<file path="config.mk">
export PLATFORM = ihp-sg13g2
export DESIGN_NAME = modiff_stream_engine
export DESIGN_NICKNAME = d
export VERILOG_FILES = /design/src/rtl/modiff_pkg.sv /design/src/rtl/modiff_diff_acc.sv /design/src/rtl/modiff_stream_engine.sv
export SDC_FILE = /design/constraint.sdc
export NUM_CORES = 2
export LEC_CHECK = 0
export BUFFER_PORTS_ARGS = -buffer_cell sg13g2_buf_4
export CORE_UTILIZATION = 35
export CTS_BUF_LIST = sg13g2_buf_8
export DETAILED_ROUTE_END_ITERATION = 7
export PLACE_DENSITY = 0.57
export SYNTH_ARGS = -nofsm -noshare
export SYNTH_HDL_FRONTEND = slang
export SYNTH_SLANG_ARGS = --single-unit
</file>
<file path="constraint.sdc">
create_clock -name clk -period 3.3 [get_ports clk]
set_clock_uncertainty 0.15 [all_clocks]
set_input_delay 0.165 -clock clk [delete_from_list [all_inputs] [get_ports clk]]
set_output_delay 0.165 -clock clk [all_outputs]
set_load 0.05 [all_outputs]
</file>
<file path="src/rtl/modiff_pkg.sv">
// Shared constants, FSM state type and width helpers for the modiff stream engine.
package modiff_pkg;

  localparam int MODE_AMDF = 0;
  localparam int MODE_SQR  = 1;

  typedef enum logic [1:0] {
    ST_FILL,
    ST_COMPUTE,
    ST_REPORT
  } state_t;

  // W terms of the per-sample metric never exceed this width, so the sum cannot overflow.
  function automatic int acc_width(input int data_width, input int mode, input int window_bits);
    return data_width * (mode + 1) + window_bits;
  endfunction

  function automatic int tau_width(input int max_tau);
    return $clog2(max_tau + 1);
  endfunction

endpackage

</file>
<file path="src/rtl/modiff_diff_acc.sv">
// Difference/metric stage followed by the accumulator; sum is the running total including the
// metric currently waiting to be added, so the final value is visible one cycle before acc holds it.
module modiff_diff_acc
  import modiff_pkg::*;
#(
  parameter int DATA_WIDTH = 8,
  parameter int MODE       = MODE_AMDF,
  parameter int ACC_WIDTH  = 14
) (
  input  logic                  clk,
  input  logic                  reset,
  input  logic                  clear,
  input  logic                  in_valid,
  input  logic [DATA_WIDTH-1:0] a,
  input  logic [DATA_WIDTH-1:0] b,
  output logic [ACC_WIDTH-1:0]  sum
);

  localparam int MW = DATA_WIDTH * (MODE + 1);

  logic signed [DATA_WIDTH:0]     diff;
  logic signed [2*DATA_WIDTH+1:0] sq;
  logic        [DATA_WIDTH:0]     mag;
  logic        [MW-1:0]           metric_c;
  logic        [MW-1:0]           metric_q;
  logic                           metric_v;
  logic        [ACC_WIDTH-1:0]    acc;

  // NOTE: every variable is assigned on every pass through this block, so no latch can form.
  always_comb begin
    diff     = $signed({1'b0, a}) - $signed({1'b0, b});
    sq       = diff * diff;
    mag      = diff[DATA_WIDTH] ? $unsigned(-diff) : $unsigned(diff);
    metric_c = (MODE == MODE_SQR) ? MW'(sq) : MW'(mag);
  end

  assign sum = acc + (metric_v ? ACC_WIDTH'(metric_q) : '0);

  // NOTE: state registers use non-blocking assignments so all flops update together at the edge.
  always_ff @(posedge clk) begin
    if (reset) begin
      metric_v <= 1'b0;
      metric_q <= '0;
      acc      <= '0;
    end else begin
      metric_v <= in_valid;
      metric_q <= metric_c;
      acc      <= clear ? '0 : sum;
    end
  end

endmodule

</file>
<file path="src/rtl/modiff_stream_engine.sv">
// Streaming difference-function engine: fills a circular buffer, sweeps tau over one window per
// frame, streams every d(tau), reports the argmin, then hops the frame base forward.
module modiff_stream_engine
  import modiff_pkg::*;
#(
  parameter int DATA_WIDTH       = 8,
  parameter int WINDOW_SIZE_BITS = 6,
  parameter int MIN_TAU          = 2,
  parameter int MAX_TAU          = 40,
  parameter int BUF_BITS         = 7,
  parameter int HOP              = 32,
  parameter int MODE             = MODE_AMDF,
  parameter int ACC_WIDTH        = acc_width(DATA_WIDTH, MODE, WINDOW_SIZE_BITS)
) (
  input  logic                             clk,
  input  logic                             reset,
  input  logic                             s_valid,
  output logic                             s_ready,
  input  logic [DATA_WIDTH-1:0]            s_data,
  output logic                             d_valid,
  output logic [tau_width(MAX_TAU)-1:0]    d_tau,
  output logic [ACC_WIDTH-1:0]             d_value,
  output logic                             r_valid,
  input  logic                             r_ready,
  output logic [tau_width(MAX_TAU)-1:0]    r_tau,
  output logic [ACC_WIDTH-1:0]             r_min,
  output logic                             busy
);

  localparam int W     = 1 << WINDOW_SIZE_BITS;
  localparam int DEPTH = 1 << BUF_BITS;
  localparam int TW    = tau_width(MAX_TAU);
  localparam int PW    = WINDOW_SIZE_BITS + 2;
  localparam int CW    = BUF_BITS + 1;

  localparam logic [PW-1:0] PH_ISSUE  = PW'(W);
  localparam logic [PW-1:0] PH_SUM    = PW'(W + 1);
  localparam logic [PW-1:0] PH_LAST   = PW'(W + 2);
  localparam logic [CW-1:0] FILL_NEED = CW'(W + MAX_TAU);
  localparam logic [CW-1:0] DEPTH_C   = CW'(DEPTH);
  localparam logic [CW-1:0] HOP_C     = CW'(HOP);
  localparam logic [TW-1:0] TAU_FIRST = TW'(MIN_TAU);
  localparam logic [TW-1:0] TAU_LAST  = TW'(MAX_TAU);

  state_t                state;
  logic [DATA_WIDTH-1:0] mem [DEPTH];
  logic [BUF_BITS-1:0]   base, addr_a, addr_b;
  logic [CW-1:0]         count;
  logic [TW-1:0]         tau, best_tau;
  logic [PW-1:0]         ph;
  logic [DATA_WIDTH-1:0] rd_a, rd_b;
  logic                  rd_v, issue, take, tau_done;
  logic [ACC_WIDTH-1:0]  sum, best;

  assign s_ready  = !reset && (state == ST_FILL) && (count < DEPTH_C);
  assign take     = s_valid && s_ready;
  assign busy     = (state != ST_FILL);
  assign issue    = (state == ST_COMPUTE) && (ph < PH_ISSUE);
  assign tau_done = (state == ST_COMPUTE) && (ph == PH_SUM);
  assign addr_a   = base + BUF_BITS'(ph);
  assign addr_b   = addr_a + BUF_BITS'(tau);

  // NOTE: the sample buffer has no reset; every entry is written before a frame can read it.
  always_ff @(posedge clk) begin
    if (take) mem[base + count[BUF_BITS-1:0]] <= s_data;
    rd_a <= mem[addr_a];
    rd_b <= mem[addr_b];
  end

  modiff_diff_acc #(
    .DATA_WIDTH(DATA_WIDTH),
    .MODE      (MODE),
    .ACC_WIDTH (ACC_WIDTH)
  ) u_diff_acc (
    .clk     (clk),
    .reset   (reset),
    .clear   (tau_done),
    .in_valid(rd_v),
    .a       (rd_a),
    .b       (rd_b),
    .sum     (sum)
  );

  // Per tau: phases 0..W-1 issue reads, W+1 captures the finished sum, W+2 carries the d_valid pulse.
  always_ff @(posedge clk) begin
    if (reset) begin
      state    <= ST_FILL;
      count    <= '0;
      base     <= '0;
      tau      <= TAU_FIRST;
      ph       <= '0;
      rd_v     <= 1'b0;
      best     <= '0;
      best_tau <= '0;
      d_valid  <= 1'b0;
      d_tau    <= '0;
      d_value  <= '0;
      r_valid  <= 1'b0;
      r_tau    <= '0;
      r_min    <= '0;
    end else begin
      rd_v    <= issue;
      d_valid <= 1'b0;
      unique case (state)
        ST_FILL: begin
          if (take) count <= count + 1'b1;
          tau <= TAU_FIRST;
          ph  <= '0;
          if (count >= FILL_NEED) state <= ST_COMPUTE;
        end
        ST_COMPUTE: begin
          ph <= ph + 1'b1;
          if (tau_done) begin
            d_valid <= 1'b1;
            d_tau   <= tau;
            d_value <= sum;
            if (tau == TAU_FIRST || sum < best) begin
              best     <= sum;
              best_tau <= tau;
            end
          end
          if (ph == PH_LAST) begin
            ph <= '0;
            if (tau == TAU_LAST) begin
              state   <= ST_REPORT;
              r_valid <= 1'b1;
              r_tau   <= best_tau;
              r_min   <= best;
            end else begin
              tau <= tau + 1'b1;
            end
          end
        end
        ST_REPORT: begin
          if (r_valid && r_ready) begin
            r_valid <= 1'b0;
            base    <= base + BUF_BITS'(HOP);
            count   <= count - HOP_C;
            state   <= ST_FILL;
          end
        end
        default: state <= ST_FILL;
      endcase
    end
  end

endmodule

</file>
==> impl.org <==
** Global routing
- Global routing used 8.84% of the available tracks.
- The number of antenna violations at the first check in global routing was 4.
- Entering global routing, the biggest net connects 17 pins.
- Via count of the first global-routing pass :: 41406
- First-pass GRT wire length :: 361 mm
- Global routing finished with a remaining overflow of 0.

** Cells and area
- Synth-to-Final Area Change :: 12.8%
- Once layout is complete, the utilization of the core stands at 39.7%.
- Leading cell types in the layout, fill and taps excluded :: 1152 x dfrbpq_1, 1152 x tiehi, 1047 x mux2_1
- The count of cells in the finished layout, fillers not included, comes to 5806.
- In the final design database the tool counted 5792 nets.
- The post-route netlist has 6.34% of its cells at a drive strength greater than 1.

** STA
- PnR worst setup slack :: 0.374 ns
- Final setup vio count :: 0
- Number of max-fanout violations in the final report :: 2
- The worst path uses 88.7% of the clock period.
- Accumulated negative setup slack :: 0 ns
- Pin slew with the least headroom to its limit :: 0.704 ns
- Setup repair after global routing missed its margin :: no
- Derived from the worst setup path, the maximum achievable clock frequency is 342 MHz.
- Minimum period implied by the final worst setup slack :: 2.93 ns
- Headroom to the max-slew limit :: 71.9%
- The count of endpoints failing hold in the final timing report was 0.
- The final number of max-transition violations came to 0.

** Floorplan
- FP Rows :: 150
- Starting density of the core :: 35.2%
- Horizontal die dimension :: 605 um
- # Taps :: 0
- The core region is 323000 um2.
- 56 I/O pins were placed.
- The die covers 365000 um2.
- Height of the die :: 605 um

** Setup path
- Endpoint required time on the critical path :: 3.53 ns
- Crit path DAT :: 3.16 ns
- Worst Setup Start Kind :: register
- The setup path with the least slack is of type reg -> reg.
- Largest driver fanout on the critical path :: 8
- Capturing element type of the critical path :: register

** Placement
- Worst setup timing slack at the placement stage :: 0.378 ns
- Detailed placement HPWL :: 190 mm
- At the end of routability-driven placement, the weighted congestion stood at 0.454.
- The number of placed instances, taps included, is 5572.
- Number of input and output port buffers inserted :: 55

** Clock network
- Htree depth :: 5
- Number of clock sinks :: 1152
- Root Buffer Master :: buf_8
- Number of CTS-inserted buffers :: 195
- After clock tree synthesis, the clock-pin slew on the worst setup and hold paths is 0.04 ns.
- Post-CTS repair changed the size of 0 cells.
- Largest buffer count on any clock path :: 4
- Worst-Skew Late Latency :: 0.51 ns
- TritonCTS built the clock tree.

** Drt
- The count of nets left with antenna violations once routing finished came out at 0.
- Number of DRC violations after detailed routing :: 0
- After detailed routing, the Metal4 layer carries 5.29 mm of wire.
- Dividing the detail-routed wire length by the instance count gives 44.0 um.
- Total number of vias :: 38792
- Average vias per placed instance :: 6.68
- For this block, the routed nets add up to 256 mm of wire.
- Routed signal wires occupy layers up through Metal5.
- Summed over all nets, wire length on Metal3 after detailed routing comes to 122 mm.
- Wire length the detailed router placed on Metal2 :: 128 mm
- For this run, the detailed router's first-pass iteration total came to 5.
- The detailed router finished its first iteration with 1806 violations.

** Synthesis
- After synthesis, flip-flops and latches occupy 49.7% of the total area.
- In this run, distinct cell masters in the synthesized netlist total 40.
- Cell type with the highest aggregate area in the netlist :: dfrbpq_1
- Synth Register Bits :: 1152
- Ys Warns :: 1
- Cells after Synth :: 4322
- After synthesis, the cell types taking the most area are dfrbpq_1 50%, mux4_1 22%, mux2_1 17%.
- Summing every instance area after synthesis gives 114000 um2.
- Syn_area_per_cell :: 26.3 um2
- Top FF cell, synth :: dfrbpq_1
- After synthesis, the largest area contributor takes up 49.7% of total cell area.

** Outcome
- Violated checks :: max-fanout violations
- Outcome :: complete, but fails checks

** Worst hold path
- Worst min-delay path category :: reg -> reg

** Pwr
- Pwr/cell area :: 230 nW/um2
- Worst voltage drop across the vdd grid :: 7.46 mV
- The analysis attributes to cell leakage a power of 12.9 uW.

** Job
- Max-cap violations in this run came to 0.
==> metrics by stage <==
step	hold slack, ns	instance area (um2)	power (uW)
3_3_place_gp	0.0999	123000	21100
6_report	0.109	128000	29500
3_5_place_dp	0.0997	123000	21100
2_1_floorplan	0.0964	122000	20800
5_1_grt	0.0512	128000	30200
4_1_cts	0.0272	128000	29600
==> routing by layer <==
layer   vias to the layer above  track usage (%)
Metal1                    19616                -
Metal2                    18592             20.1
Metal3                      577             15.4
Metal4                        7            0.168
Metal5                        -                0
==> kinds of logic after synthesis <==
kind of cell,after synthesis,share of synthesized area [%]
buffers and inverters,599,4.22
muxes,1717,39.2
xor gates and xnor gates,60,0.767
other,1,0.00639
DFF,1152,49.7
AOI/OAI and AO/OA,185,1.62
and+or+nand+nor,608,4.46
==> worst max-delay path: stages, from the launching register on <==
cell and delay [ns]:
dfrbpq_1 0.26, a21o_2 0.14, a221oi_1 0.18, or4_1 0.29
a221oi_1 0.23, buf_1 0.23, and2_2 0.18, xnor2_1 0.18
or2_1 0.12, nand4_1 0.15, a221oi_1 0.14, buf_1 0.19
buf_1 0.18, nand3b_1 0.11, nand3_1 0.07
==> path summary, 6_finish.rpt <==
check                           slack, ns  cells past startpoint             endpoint               from
worst min-delay path                 0.11                      1  u_diff_acc.metric_v               rd_v
worst max register to register       0.37                     14          best_tau[2]  u_diff_acc.acc[1]
worst max-delay path                 0.37                     14          best_tau[2]  u_diff_acc.acc[1]
worst min register to register       0.11                      1  u_diff_acc.metric_v               rd_v
==> sequential cells by signal, summed over array words and instances, names as in the netlist <==
name	count
u_diff_acc.metric_q	8
rd_a	8
rd_b	8
d_value	14
rd_v	1
r_valid	1
r_tau	6
count	8
best_tau	6
mem	1024
u_diff_acc.acc	14
u_diff_acc.metric_v	1
best	14
d_valid	1
tau	6
d_tau	6
ph	8
r_min	14
state	2
base	2
==> cells in the mapped netlist, types with 31 or more instances <==
| library cell | instances |
|---|---|
| nand3_1 | 44 |
| nor2b_1 | 32 |
| mux4_1 | 670 |
| dfrbpq_1 | 1152 |
| nor2_1 | 235 |
| o21ai_1 | 52 |
| a21oi_1 | 78 |
| mux2_1 | 1047 |
| nand2_1 | 151 |
| a22oi_1 | 31 |
| xnor2_1 | 35 |
| buf_2 | 102 |
| buf_1 | 444 |
==> report_power, final <==
group          switching [uW]  total, uW  internal, uW
logic                     794       1740           946
clock network            3850       8550          4680
registers                 117      19200         19100
total                    4760      29500         24700
==> cell type report <==
cell class                      instances  area, um2
Antenna cell                            5       27.2
Clock buffer                          209       4930
Clock inverter                          9       59.9
Fill cell                           18789     195000
Inverter                               31        174
Multi-Input combinational cell       2570      52300
Sequential cell                      1152      56400
Tie cell                             1152       8360
Timing Repair Buffer                  678       5810
==> what timing repair did <==
action	in CTS	in global routing
setup buffers	0	0
endpoints found under the hold margin	280	0
hold buffers	11	0
Power figures use the tool's default switching activity.
